### config.mk
export PLATFORM = asap7
export DESIGN_NAME = nes_shift_reader
export DESIGN_NICKNAME = d
export VERILOG_FILES = /design/src/rtl/nes_shift_reader.sv
export SDC_FILE = /design/constraint.sdc
export NUM_CORES = 1
export LEC_CHECK = 0
export BUFFER_PORTS_ARGS = -buffer_cell BUFx4_ASAP7_75t_R
export CORE_MARGIN = 0.5
export CORE_UTILIZATION = 55
export CORNER = BC
export CTS_CLUSTER_DIAMETER = 50
export DETAILED_ROUTE_END_ITERATION = 10
export PLACE_DENSITY = 0.85
export REMOVE_ABC_BUFFERS = 1
export SETUP_SLACK_MARGIN = 10.0
export SLEW_MARGIN = 20
export SYNTH_ARGS = -nofsm -noshare
export SYNTH_HDL_FRONTEND = slang
export SYNTH_SLANG_ARGS = --single-unit
### constraint.sdc
# times in ps, capacitances in fF
create_clock -name clk -period 370 [get_ports clk]
set_input_delay 74 -clock clk [delete_from_list [all_inputs] [get_ports clk]]
set_output_delay 74 -clock clk [all_outputs]
set_load 1 [all_outputs]
### src/rtl/nes_shift_reader.sv
// nes_shift_reader: reads one NES controller frame per latch strobe and publishes an active-high button word
module nes_shift_reader #(
  parameter int CLK_DIV = 1
) (
  input  logic       clk,
  input  logic       reset,
  input  logic       nesLatch,
  input  logic       nesData,
  output logic       nesClk,
  output logic [7:0] buttons,
  output logic       valid,
  output logic       overrun
);
  localparam logic [1:0] IDLE    = 2'd0;
  localparam logic [1:0] CAPTURE = 2'd1;
  localparam logic [1:0] PULSE   = 2'd2;
  localparam logic [1:0] SAMPLE  = 2'd3;
  localparam logic [7:0] LAST    = 8'(CLK_DIV - 1);
  logic [1:0] state;
  logic [7:0] phase;
  logic [2:0] bitCount;
  logic [7:0] shiftReg;
  logic [7:0] nextShift;
  logic       phaseEnd;
  assign phaseEnd = phase == LAST;
  always_comb begin
    nextShift = shiftReg;
    nextShift[bitCount] = ~nesData;
  end
  always_ff @(posedge clk)
    if (!reset) begin
      state    <= IDLE;
      phase    <= '0;
      bitCount <= '0;
      shiftReg <= '0;
      buttons  <= '0;
      nesClk   <= 1'b0;
      valid    <= 1'b0;
      overrun  <= 1'b0;
    end else begin
      valid   <= 1'b0;
      overrun <= nesLatch && state != IDLE;
      phase   <= (state == IDLE || phaseEnd) ? 8'd0 : phase + 8'd1;
      case (state)
        IDLE: if (nesLatch) state <= CAPTURE;
        CAPTURE: if (phaseEnd) begin
          shiftReg <= {7'd0, ~nesData};
          bitCount <= 3'd1;
          nesClk   <= 1'b1;
          state    <= PULSE;
        end
        PULSE: if (phaseEnd) begin
          nesClk <= 1'b0;
          state  <= SAMPLE;
        end
        default: if (phaseEnd) begin
          shiftReg <= nextShift;
          bitCount <= bitCount + 3'd1;
          if (bitCount == 3'd7) begin
            buttons <= nextShift;
            valid   <= 1'b1;
            state   <= IDLE;
          end else begin
            nesClk <= 1'b1;
            state  <= PULSE;
          end
        end
      endcase
    end
endmodule

### asap7_excerpts/config.mk
# Excerpt of asap7/config.mk
# The design's config.mk overrides what is set with ?=.
export DONT_USE_CELLS          = *x1p*_ASAP7* *xp*_ASAP7*
export DONT_USE_CELLS          += SDF* ICG*
export IO_PLACER_H             ?= M4
export IO_PLACER_V             ?= M5
export MIN_ROUTING_LAYER       ?= M2
export MIN_CLK_ROUTING_LAYER   ?= M4
export MAX_ROUTING_LAYER       ?= M7
### asap7_excerpts/tech.lef
# Excerpt of asap7/lef/asap7_tech_1x_201209.lef
LAYER M2
  TYPE ROUTING ;
  DIRECTION HORIZONTAL ;
  WIDTH 0.018 ;
  PITCH 0.045 0.036 ;
END M2
LAYER M3
  TYPE ROUTING ;
  DIRECTION VERTICAL ;
  PITCH 0.036 ;
  WIDTH 0.018 ;
END M3
LAYER M4
  TYPE ROUTING ;
  DIRECTION HORIZONTAL ;
  PITCH 0.048 ;
  WIDTH 0.024 ;
END M4
LAYER M5
  TYPE ROUTING ;
  DIRECTION VERTICAL ;
  PITCH 0.048 ;
  WIDTH 0.024 ;
END M5
LAYER M6
  TYPE ROUTING ;
  DIRECTION HORIZONTAL ;
  PITCH 0.064 ;
  WIDTH 0.032 ;
END M6
LAYER M7
  TYPE ROUTING ;
  DIRECTION VERTICAL ;
  PITCH 0.064 ;
  WIDTH 0.032 ;
  TYPE ROUTING ;
  DIRECTION VERTICAL ;
END M7
# Excerpt of asap7/lef/asap7sc7p5t_28_R_1x_220121a.lef
SITE asap7sc7p5t
  CLASS CORE ;
  SIZE 0.054 BY 0.270 ;
END asap7sc7p5t
### asap7_excerpts/setRC.tcl
# Excerpt of asap7/setRC.tcl
# kohm/um and fF/um, for estimates until the routed wires are extracted.
set_layer_rc -layer M2 -resistance 4.62311E-02 -capacitance 1.84542E-01
set_layer_rc -layer M3 -resistance 3.63251E-02 -capacitance 1.53955E-01
set_layer_rc -layer M4 -resistance 2.03083E-02 -capacitance 1.89434E-01
set_layer_rc -layer M5 -resistance 1.93005E-02 -capacitance 1.71593E-01
set_layer_rc -layer M6 -resistance 1.18619E-02 -capacitance 1.76146E-01
set_layer_rc -layer M7 -resistance 1.25311E-02 -capacitance 1.47030E-01
set_wire_rc -signal -resistance 3.23151E-02 -capacitance 1.73323E-01
set_wire_rc -clock -resistance 5.13971E-02 -capacitance 1.44549E-01
### asap7_excerpts/cells.lib
/* Parts of the Liberty data used for synthesis and timing (excerpt, values as in the source). It
   holds, for a selection of cell families, the type with the most instances after synthesis of the
   first run. It also covers part of the worst setup path after synthesis of the first run. Some of
   that path's arcs have their delay table, in full. All files have the units and conditions of the
   first. Everything else is left out. */
/* asap7/lib/NLDM/asap7sc7p5t_INVBUF_RVT_FF_nldm_220122.lib.gz */
library (asap7sc7p5t_INVBUF_RVT_FF_nldm_211120) {
  delay_model : table_lookup;
  capacitive_load_unit (1,ff);
  leakage_power_unit : "1pW";
  time_unit : "1ps";
  voltage_unit : "1V";
  nom_temperature : 0;
  nom_voltage : 0.77;
  operating_conditions (PVT_0P77V_0C) {
    process : 1;
    temperature : 0;
    voltage : 0.77;
  }
  cell (INVx1_ASAP7_75t_R) {
    area : 0.04374;
    leakage_power () {
      value : 32.6162;
    }
    pin (Y) {
      direction : output;
      function : "!A";
    }
    pin (A) {
      direction : input;
      capacitance : 0.683716;
    }
  }
}
/* asap7/lib/NLDM/asap7sc7p5t_OA_RVT_FF_nldm_211120.lib.gz */
library (asap7sc7p5t_OA_RVT_FF_nldm_211120) {
  cell (OA211x2_ASAP7_75t_R) {
    area : 0.11664;
    leakage_power () {
      value : 109.87;
    }
    pin (Y) {
      direction : output;
      function : "(A1 * B * C) + (A2 * B * C)";
    }
    pin (A1) {
      direction : input;
      capacitance : 0.541166;
    }
    pin (A2) {
      direction : input;
      capacitance : 0.570419;
    }
    pin (B) {
      direction : input;
      capacitance : 0.437017;
    }
    pin (C) {
      direction : input;
      capacitance : 0.447261;
    }
  }
}
/* asap7/lib/NLDM/asap7sc7p5t_SIMPLE_RVT_FF_nldm_211120.lib.gz */
library (asap7sc7p5t_SIMPLE_RVT_FF_nldm_250407) {
  lu_table_template (delay_template_7x7) {
    variable_1 : input_net_transition;
    variable_2 : total_output_net_capacitance;
  }
  cell (NAND2x1_ASAP7_75t_R) {
    area : 0.08748;
    cell_leakage_power : 73.0228;
    leakage_power () {
      value : 73.0228;
    }
    pin (Y) {
      direction : output;
      function : "(!A) + (!B)";
    }
    pin (A) {
      direction : input;
      capacitance : 1.07898;
    }
    pin (B) {
      direction : input;
      capacitance : 1.08055;
    }
  }
  cell (OR2x2_ASAP7_75t_R) {
    area : 0.08748;
    pin (Y) {
      direction : output;
      function : "(A) + (B)";
      timing () {
        related_pin : "B";
        timing_sense : positive_unate;
        timing_type : combinational;
        cell_rise (delay_template_7x7) {
          index_1 ("5, 10, 20, 40, 80, 160, 320");
          index_2 ("1.44, 2.88, 5.76, 11.52, 23.04, 46.08, 92.16");
          values ( \
            "13.5232, 15.8733, 20.0137, 27.7897, 43.0677, 73.4896, 134.273", \
            "15.043, 17.3886, 21.5341, 29.3215, 44.5975, 75.0388, 135.819", \
            "17.8193, 20.1622, 24.3099, 32.0981, 47.3896, 77.8063, 138.588", \
            "21.6832, 24.0893, 28.3038, 36.1642, 51.4196, 81.8846, 142.66", \
            "26.7702, 29.2902, 33.576, 41.4152, 56.7025, 87.1543, 147.935", \
            "33.2783, 36.071, 40.5396, 48.4281, 63.6392, 94.0728, 154.962", \
            "41.3801, 44.5787, 49.4787, 57.5926, 72.8219, 103.213, 164.019" \
          );
        }
      }
    }
    pin (A) {
      direction : input;
      capacitance : 0.574119;
    }
    pin (B) {
      direction : input;
      capacitance : 0.572042;
    }
  }
}
/* asap7/lib/NLDM/asap7sc7p5t_SEQ_RVT_FF_nldm_220123.lib */
library (asap7sc7p5t_SEQ_RVT_FF_nldm_220123) {
  lu_table_template (delay_template_7x7) {
    variable_1 : input_net_transition;
    variable_2 : total_output_net_capacitance;
  }
  cell (DFFHQNx1_ASAP7_75t_R) {
    area : 0.2916;
    leakage_power () {
      value : 150.698;
    }
    pin (QN) {
      direction : output;
      function : "IQN";
      timing () {
        related_pin : "CLK";
        timing_sense : non_unate;
        timing_type : rising_edge;
        cell_rise (delay_template_7x7) {
          index_1 ("5, 10, 20, 40, 80, 160, 320");
          index_2 ("0.72, 1.44, 2.88, 5.76, 11.52, 23.04, 46.08");
          values ( \
            "33.7549, 37.0862, 42.5329, 51.6495, 67.6078, 98.0141, 158.312", \
            "35.3278, 38.6193, 44.0722, 53.2093, 69.1807, 99.5755, 159.863", \
            "37.8917, 41.225, 46.6707, 55.7888, 71.7458, 102.15, 162.447", \
            "41.5975, 44.9369, 50.3807, 59.4977, 75.4545, 105.863, 166.15", \
            "46.4214, 49.7606, 55.2055, 64.3239, 80.2705, 110.691, 170.977", \
            "52.6827, 56.0193, 61.4665, 70.5944, 86.5556, 116.977, 177.287", \
            "60.1412, 63.481, 68.9239, 78.0464, 94.0076, 124.42, 184.711" \
          );
        }
      }
    }
    pin (CLK) {
      direction : input;
      capacitance : 0.52201;
    }
    pin (D) {
      direction : input;
      capacitance : 0.62135;
    }
    ff (IQN,IQNN) {
      clocked_on : "CLK";
      next_state : "!D";
    }
  }
}
## The excerpt's cells in the synthesized netlist of the first run

Cells by type:

| library cell | count | total area (µm²) |
|---|---|---|
| DFFHQNx1 | 31 | 9.040 |
| INVx1 | 20 | 0.875 |
| OA211x2 | 14 | 1.633 |
| NAND2x1 | 10 | 0.875 |
| OR2x2 | 7 | 0.612 |
| other types (24) | 86 | 9.185 |
| total | 168 | 22.220 |

## Cell delays on the worst setup path before layout of the first run

Ideal clock, no wire load.

| start of the path | value |
|---|---|
| path type | register -> register |
| clock arrival at the launching flip-flop | 0.0 ps |

Arc by arc:

| library cell | pins | edges | input transition (ps) | load (fF) | cell delay (ps) | arrival at the output (ps) |
|---|---|---|---|---|---|---|
| DFFHQNx1 | CLK to QN | rise to rise | 0.0 | 4.56 | 46.3 | 46.3 |
| AND4x1 | B to Y | rise to rise | 35.3 | 1.33 | 28.1 | 74.4 |
| BUFx6f | A to Y | rise to rise | 14.6 | 7.75 | 16.6 | 91.0 |
| AND4x1 | B to Y | rise to rise | 11.3 | 1.33 | 24.0 | 115.0 |
| BUFx6f | A to Y | rise to rise | 14.3 | 6.55 | 15.9 | 130.9 |
| OR2x2 | B to Y | rise to rise | 10.1 | 0.44 | 13.4 | 144.3 |
| OA211x2 | B to Y | rise to rise | 5.2 | 0.62 | 18.4 | 162.7 |

| end of the path | value |
|---|---|
| data arrival time | 162.7 ps |
| required time | 354.8 ps |
| setup slack | 192.1 ps |

==> results.json, run 1 <==
{
  "setup_slack_ps": 167,
  "drive_above_1_share": 0.344,
  "cp.arrival_ps": 232,
  "finalSetupViolations": 0,
  "nNetsFinal": 184,
  "synth_ff_type": "DFFHQNx1",
  "grt_max_degree": 24,
  "synthArstFlopShare": 0,
  "cts_resized": 0,
  "place_ws_ps": 164,
  "clock_latency_ps": 37,
  "io_pins": 15,
  "drt-pass1-iter-count": 2,
  "route.detailed.drc": 0,
  "core_area_um2": 38.9,
  "relSlewSlack": 0.720,
  "synth-seq-area-share": 0.407,
  "critPathMaxFanout": 9,
  "status": "completed",
  "overflow": 0,
  "synth_area_per_cell_um2": 0.132,
  "cts_root_buf": "BUFx2",
  "wl_per_cell_um": 1.52,
  "grt_pass1_wl_um": 586,
  "worst_pin_slew_ps": 89.5,
  "syn_inst": 168,
  "slew_violations": 0,
  "io_buffer_count": 14,
  "syn_area_um2": 22.2,
  "final_area_um2": 24.9,
  "post_drt_via_cell_ratio": 6.65,
  "finalCritPeriodShare": 0.548,
  "endpoint_kind": "flip-flop",
  "wl_m2_um": 143,
  "p_leak_nw": 15.6,
  "crit_path_cell_trace": "AND4x1 -> AND4x1 -> OR2x2 -> OA211x2",
  "ctsHoldBuffers": 0,
  "period_needed_ps": 203,
  "route.m4.wl_um": 30,
  "ant_nets": 0,
  "post-route-util": 0.639,
  "grt_pass1_vias": 1374,
  "path_clk_slew_ps": 20,
  "slowest_stage": "DFFHQNx1",
  "wl_m3_um": 162,
  "row_count": 23,
  "n_antenna_cell": 0,
  "grt_usage": 0.0899,
  "hold_viol_final": 0,
  "die_y_um": 7.36,
  "dieWidth_um": 7.36,
  "max_freq_mhz": 4930,
  "cp_num_buf_inv": 0,
  "rrSetupSlack_ps": 167,
  "hold_class": "flip-flop to flip-flop",
  "critPathRequiredTime_ps": 399,
  "power_density_nw_per_um2": 9900,
  "drt-initial-drc-count": 74,
  "hpwl_um": 252,
  "ys_ff_latch": 31,
  "rsz0062_at_grt": "no",
  "fin_tns_setup_ps": 0,
  "cts_setup_buffers": 0,
  "worstSetupStartpointType": "flip-flop",
  "cts_sinks": 31,
  "crit_top_cell": "AND4x1",
  "slowest_delay_ps": 53,
  "clockBufferDepth": 2,
  "crit_family": "simple AND/OR/NAND/NOR gates",
  "irDropWorstVdd_mv": 3.21,
  "ctsHtreeMaxLevel": 2,
  "cts-buffers-inserted": 5,
  "cts_tree": "built",
  "initial_utilization": 0.571,
  "syn2layout_area_growth_pct": 11.9,
  "clock_skew_ps": 3.46,
  "crit_type": "flip-flop to flip-flop",
  "drt-total-wl_um": 344,
  "die_area_um2": 54.1,
  "yosysWarnings": 1,
  "whs_ps": 36.1,
  "placed_area_um2": 24.1,
  "drv_cap": 0,
  "gp_congestion": 0.475,
  "synth_cell_type_count": 29,
  "via_count": 1504
}
==> registers in the layout, summed over array words and instances (netlist names) <==
name      cells
state         2
overrun       1
shiftReg      7
buttons       8
nesClk        1
valid         1
bitCount      3
phase         8
==> cells by family after synthesis <==
kind of cell	Yosys count	synth area share
simple gates	65	0.286
xor+xnor	2	0.0144
compound gates	41	0.215
buf+inv	29	0.0774
flops	31	0.407
==> power by group <==
group / total, W / internal [W] / switching (W)
Combinational: 0.0000262 / 0.0000118 / 0.0000144
Sequential: 0.000136 / 0.000130 / 0.00000592
Clock: 0.0000838 / 0.0000428 / 0.0000410
Total: 0.000246 / 0.000185 / 0.0000613
==> layout by cell type, fill, tap and decap left out <==
cell       n
AOI221x1   1
BUFx12     1
INVx1     20
OR4x2      1
OR3x1      8
OR2x2      7
OAI22x1    1
BUFx4     14
DFFHQNx1  31
AND3x4     1
AO21x1     4
OA211x2   14
AO32x1     3
NAND3x1    3
AOI21x1    4
XOR2x2     2
NOR3x1     1
NAND2x2    1
AND2x2     7
AOI211x1   2
OAI21x1    4
OR4x1      2
NAND2x1   10
BUFx4f     1
NOR2x1     6
OA21x2     8
OR5x1      1
AND4x1     8
AND3x1     9
BUFx2      5
==> routing by layer <==
layer,global-route usage,part of all wire,vias to the layer above
M7,0,0,-
M2,0.217,0.42,799
M3,0.160,0.47,81
M6,0,0,0
M4,0.0375,0.087,14
M1,-,-,610
M5,0.0285,0.023,0
==> worst paths after layout <==
kind | start | end | cells after the start
setup / recovery | phase[0] | buttons[0] | 4
hold / removal | shiftReg[2] | shiftReg[2] | 1
hold reg to reg | shiftReg[2] | shiftReg[2] | 1
setup reg to reg | phase[0] | buttons[0] | 4
==> worst register-to-register path, stage by stage, from the launching register on <==
cell	delay, ps
DFFHQNx1	53
AND4x1	50
AND4x1	51
OR2x2	23
OA211x2	19
==> final cells by class <==
class	instances	area, um2
fill	190	14.0
multi-input combinational	108	11.5
sequential	31	9.04
timing repair buffer	14	1.43
tap	46	1.34
inverter	20	0.875
clock buffer	7	0.714
==> cell usage after synthesis, types with 3 or more instances <==
cell	n	share of area
BUFx2	6	0.020
OR2x2	7	0.028
AO32x1	3	0.016
NOR2x1	6	0.024
OA211x2	14	0.073
DFFHQNx1	31	0.41
OR3x1	8	0.031
NAND3x1	3	0.022
AO21x1	4	0.016
OA21x2	8	0.037
AND4x1	8	0.037
AND2x2	7	0.028
OAI21x1	4	0.021
INVx1	20	0.039
NAND2x1	10	0.039
AND3x1	9	0.035
AOI21x1	4	0.021
==> per-stage QoR <==
step | instances | power [W]
6_report | 226 | 0.000246
5_1_grt | 226 | 0.000252
4_1_cts | 226 | 0.000247
3_5_place_dp | 219 | 0.000167
3_3_place_gp | 219 | 0.000167
2_1_floorplan | 159 | 0.000161
(Power assumes the default switching activity.)
==> run 2: changes to the inputs <==
CORE_UTILIZATION = 53   (was 55)
PLACE_DENSITY = 0.86   (was 0.85)
clock period = 180 ps   (was 370 ps; I/O delays follow)
==> run 2 against run 1 <==
Effect of this change:
- final cell count is 8.0% higher
- routed wire length is 8.4% higher
- first-iteration DRC count is 41% lower
- largest cell class unchanged
- combinational power grew to 2.6 times the previous value
- global-route usage hardly changed
- clock power is 120% higher
- worst setup slack worse by 150 ps
==> results.json, run 2 (same netlist as run 1, synthesis figures left out) <==
{
  "post_drt_via_cell_ratio": 6.41,
  "die_y_um": 7.47,
  "ant_nets": 0,
  "drv_cap": 0,
  "slowest_stage": "DFFHQNx1",
  "cts_tree": "built",
  "wl_per_cell_um": 1.53,
  "initial_utilization": 0.557,
  "status": "completed",
  "core_area_um2": 39.9,
  "die_area_um2": 55.9,
  "crit_type": "flip-flop to flip-flop",
  "gp_congestion": 0.501,
  "clockBufferDepth": 2,
  "io_buffer_count": 14,
  "slew_violations": 0,
  "io_pins": 15,
  "nNetsFinal": 201,
  "p_leak_nw": 18.9,
  "drt-initial-drc-count": 44,
  "finalCritPeriodShare": 0.931,
  "slowest_delay_ps": 41,
  "mostFrequentLayoutCells": "DFFHQNx1 (31), INVx1 (20), OA211x2 (14), BUFx4 (14), BUFx3 (12)",
  "clock_latency_ps": 37,
  "cp_num_buf_inv": 1,
  "route.detailed.drc": 0,
  "path_clk_slew_ps": 21,
  "mostFrequentLayoutCell": "DFFHQNx1",
  "drive_above_1_share": 0.419,
  "ctsHtreeMaxLevel": 2,
  "drt-total-wl_um": 373,
  "endpoint_kind": "flip-flop",
  "post-route-util": 0.670,
  "hold_viol_final": 0,
  "cts_root_buf": "BUFx2",
  "power_density_nw_per_um2": 19500,
  "n_antenna_cell": 0,
  "critPathMaxFanout": 7,
  "top_regs": "buttons: 8 flops, phase: 8 flops, shiftReg: 7 flops",
  "grt_usage": 0.0898,
  "max_freq_mhz": 5960,
  "relSlewSlack": 0.843,
  "period_needed_ps": 168,
  "whs_ps": 26.1,
  "final_area_um2": 26.8,
  "cts_setup_buffers": 0,
  "dieWidth_um": 7.47,
  "cts-buffers-inserted": 5,
  "cp.arrival_ps": 205,
  "via_count": 1564,
  "clock_skew_ps": 3.04,
  "grt_pass1_wl_um": 646,
  "irDropWorstVdd_mv": 6.50,
  "drt-pass1-iter-count": 2,
  "hold_class": "primary input to flip-flop",
  "grt_max_degree": 24,
  "grt_pass1_vias": 1499,
  "cts_sinks": 31,
  "worst_pin_slew_ps": 50.1,
  "row_count": 23,
  "rsz0062_at_grt": "yes",
  "crit_family": "simple AND/OR/NAND/NOR gates",
  "syn2layout_area_growth_pct": 20.4,
  "overflow": 0,
  "placed_area_um2": 25.9,
  "worstSetupStartpointType": "flip-flop",
  "finalSetupViolations": 0,
  "critPathRequiredTime_ps": 217,
  "crit_path_cell_trace": "AND4x2 -> BUFx6f -> NAND2x2 -> OR4x2 -> OA211x2",
  "hpwl_um": 283
}
run 2: cell count changes in the layout (fill, tap and decap cells not counted):
| cell | change |
|---|---|
| BUFx3 | +12 |
| BUFx6f | +5 |
| AND4x1 | -3 |
| AND4x2 | +3 |
| INVx3 | +1 |
run 2: power by group:
part / leakage [nW] / internal [W] / switching, W / total, W
registers: 5.10 / 0.000267 / 0.00000541 / 0.000273
logic: 13.3 / 0.0000292 / 0.0000378 / 0.0000671
clock network: 0.582 / 0.0000908 / 0.0000918 / 0.000183
run 2: path summary, 6_finish.rpt:
kind                                  start          end  slack (ps)  cells past startpoint
worst max register to register     phase[6]     state[1]          12                      5
worst max-delay path               phase[6]     state[1]          12                      5
worst min-delay path               nesLatch      overrun          26                      2
worst min register to register  shiftReg[2]  shiftReg[2]          37                      1
run 2: per-stage QoR:
| stage | std cells | total power [W] | setup TNS (ps) | worst slack (ps) |
|---|---|---|---|---|
| finish | 244 | 0.000522 | 0 | 12.3 |
| global route | 244 | 0.000536 | 0 | 9.15 |
| CTS | 244 | 0.000524 | 0 | 11.2 |
| detailed placement | 236 | 0.000350 | 0 | 3.65 |
| global placement | 236 | 0.000349 | 0 | 7.20 |
| floorplan | 159 | 0.000330 | -69.6 | -14.3 |
run 2: timing repair:
item / CTS / global route
endpoints found under the setup margin: 1 / 5
resized for setup: 2 / 1
pin swaps: 0 / 1
hold buffers: 0 / 0
hold endpoints to repair: 0 / 0
run 2: final cells by class:
cell class / count / area, um2
Timing Repair Buffer: 31 / 3.21
Inverter: 20 / 0.875
Fill cell: 192 / 13.2
Sequential cell: 31 / 9.04
Clock buffer: 7 / 0.714
Multi-Input combinational cell: 108 / 11.5
Tap cell: 46 / 1.34
Clock inverter: 1 / 0.0729
run 2: routing by layer:
| layer | wire length [um] | track usage | vias up |
|---|---|---|---|
| M6 | 0 | 0 | 0 |
| M3 | 192 | 0.177 | 71 |
| M4 | 29 | 0.0295 | 11 |
| M1 | - | - | 645 |
| M2 | 140 | 0.201 | 837 |
| M5 | 10 | 0.0303 | 0 |
| M7 | 0 | 0 | - |
==> run 3: changes to the inputs <==
CORE_ASPECT_RATIO = 0.75   (was default)
==> run 3 against run 2 <==
Effect of this change:
- register-to-register slack barely moved
- critical endpoint is now phase[7]
- worst setup slack lost 0.74 ps
- first-iteration DRC count down 61%
- largest cell class unchanged
- sequential power is essentially flat
- clock skew fell by 0.16 ps
- count of clock-buffer cells in the layout grew 1
- sequential share of layout area increased by 0.52 points
==> results.json, run 3 (same netlist as run 1, synthesis figures left out) <==
{
  "status": "completed",
  "hpwl_um": 295,
  "cp_num_buf_inv": 1,
  "critPathMaxFanout": 4,
  "fillers": 177,
  "power_density_nw_per_um2": 18900,
  "dieWidth_um": 8.48,
  "clock_skew_ps": 2.88,
  "grt_max_degree": 24,
  "p_leak_nw": 18.6,
  "finalSetupViolations": 0,
  "nNetsFinal": 200,
  "dp_cells": 228,
  "row_count": 20,
  "grt_pass1_wl_um": 659,
  "drt-initial-drc-count": 17,
  "grt_usage": 0.0975,
  "ctsHtreeMaxLevel": 2,
  "worst_pin_slew_ps": 50.4,
  "clock_latency_ps": 37,
  "power_w": 0.000499,
  "cts_root_buf": "BUFx2",
  "cts_tree": "built",
  "relSlewSlack": 0.843,
  "io_pins": 15,
  "ctsHoldBuffers": 0,
  "ant_nets": 0,
  "path_clk_slew_ps": 22,
  "mostFrequentLayoutCell": "DFFHQNx1",
  "die_area_um2": 56.0,
  "cts-buffers-inserted": 5,
  "initial_utilization": 0.556,
  "gp_congestion": 0.499,
  "overflow": 0,
  "drt-pass1-iter-count": 4,
  "syn2layout_area_growth_pct": 18.6,
  "post-route-util": 0.659,
  "drv_cap": 0,
  "slowest_delay_ps": 41,
  "hold_viol_final": 0,
  "period_needed_ps": 168,
  "fin_tns_setup_ps": 0,
  "wl_per_cell_um": 1.64,
  "worstSetupStartpointType": "flip-flop",
  "n_antenna_cell": 0,
  "io_buffer_count": 14,
  "drive_above_1_share": 0.406,
  "cts_sinks": 31,
  "crit_type": "flip-flop to flip-flop",
  "grt_pass1_vias": 1464,
  "via_count": 1594,
  "finalCritPeriodShare": 0.936,
  "cp.arrival_ps": 197,
  "route.detailed.drc": 0,
  "slew_violations": 0,
  "whs_ps": 27.1,
  "max_freq_mhz": 5940,
  "mostFrequentLayoutCells": "DFFHQNx1 (31), INVx1 (20), OA211x2 (14), BUFx4 (14), BUFx3 (11)",
  "top_regs": "buttons: 8 flops, phase: 8 flops, shiftReg: 7 flops",
  "drt-total-wl_um": 388,
  "critPathRequiredTime_ps": 209,
  "irDropWorstVdd_mv": 5.06,
  "core_area_um2": 39.9,
  "die_y_um": 6.61,
  "rsz0062_at_grt": "yes",
  "crit_path_cell_trace": "BUFx3 -> OR5x1 -> OR3x1 -> XOR2x2 -> AND2x2",
  "slowest_stage": "DFFHQNx1",
  "endpoint_kind": "flip-flop",
  "post_drt_via_cell_ratio": 6.73,
  "crit_family": "simple AND/OR/NAND/NOR gates",
  "stdcell_count": 237,
  "hold_class": "primary input to flip-flop",
  "clockBufferDepth": 2
}
[run 3: changes by cell type in the layout (fill, tap and decap cells not counted)]
cell	change
INVx3	-1
AND4x1	+2
AND4x2	-2
BUFx2	+1
BUFx4f	+1
BUFx3	-1
BUFx12	-1
[run 3: cell type report]
cell class                      count  area, um2  share of cell area
Clock buffer                        8      0.671              0.0255
Inverter                           20      0.875              0.0332
Multi-Input combinational cell    108       11.5               0.436
Tap cell                           40       1.17              0.0443
Timing Repair Buffer               30       3.12               0.118
Sequential cell                    31       9.04               0.343
[run 3: metal layers]
layer / wire, um / share of wire / vias up / GRT usage
M1: - / - / 643 / -
M5: 10 / 0.026 / 0 / 0.0324
M4: 39 / 0.10 / 14 / 0.0283
M2: 155 / 0.40 / 834 / 0.241
M3: 182 / 0.47 / 103 / 0.179
M7: 0 / 0 / - / 0
M6: 0 / 0 / 0 / 0
[run 3: stage by stage]
step	cell area, um2	setup WS, ps
after floorplan	21.4	-14.3
after global placement	25.6	11.5
after detailed placement	25.6	7.53
after CTS	26.2	12.0
after global routing	26.3	7.94
final	26.3	11.6
[run 3: worst paths after layout]
| kind | startpoint | to | slack, ps | cells after the start |
|---|---|---|---|---|
| setup / recovery | phase[0] | phase[7] | 12 | 5 |
| hold / removal | nesLatch | overrun | 27 | 2 |
| setup reg to reg | phase[0] | phase[7] | 12 | 5 |
| hold reg to reg | shiftReg[2] | shiftReg[2] | 38 | 1 |
[run 3: power by group]
group | switching, W | internal, W | total (W) | leakage [nW]
registers | 0.00000532 | 0.000267 | 0.000273 | 5.10
clock network | 0.0000873 | 0.0000709 | 0.000158 | 0.435
logic | 0.0000388 | 0.0000292 | 0.0000680 | 13.1
total | 0.000131 | 0.000368 | 0.000499 | 18.6
[run 3: timing repair]
action / 4_1_cts / 5_1_grt
resized for setup: 0 / 1
setup buffers: 0 / 1
setup endpoints to repair: 0 / 6
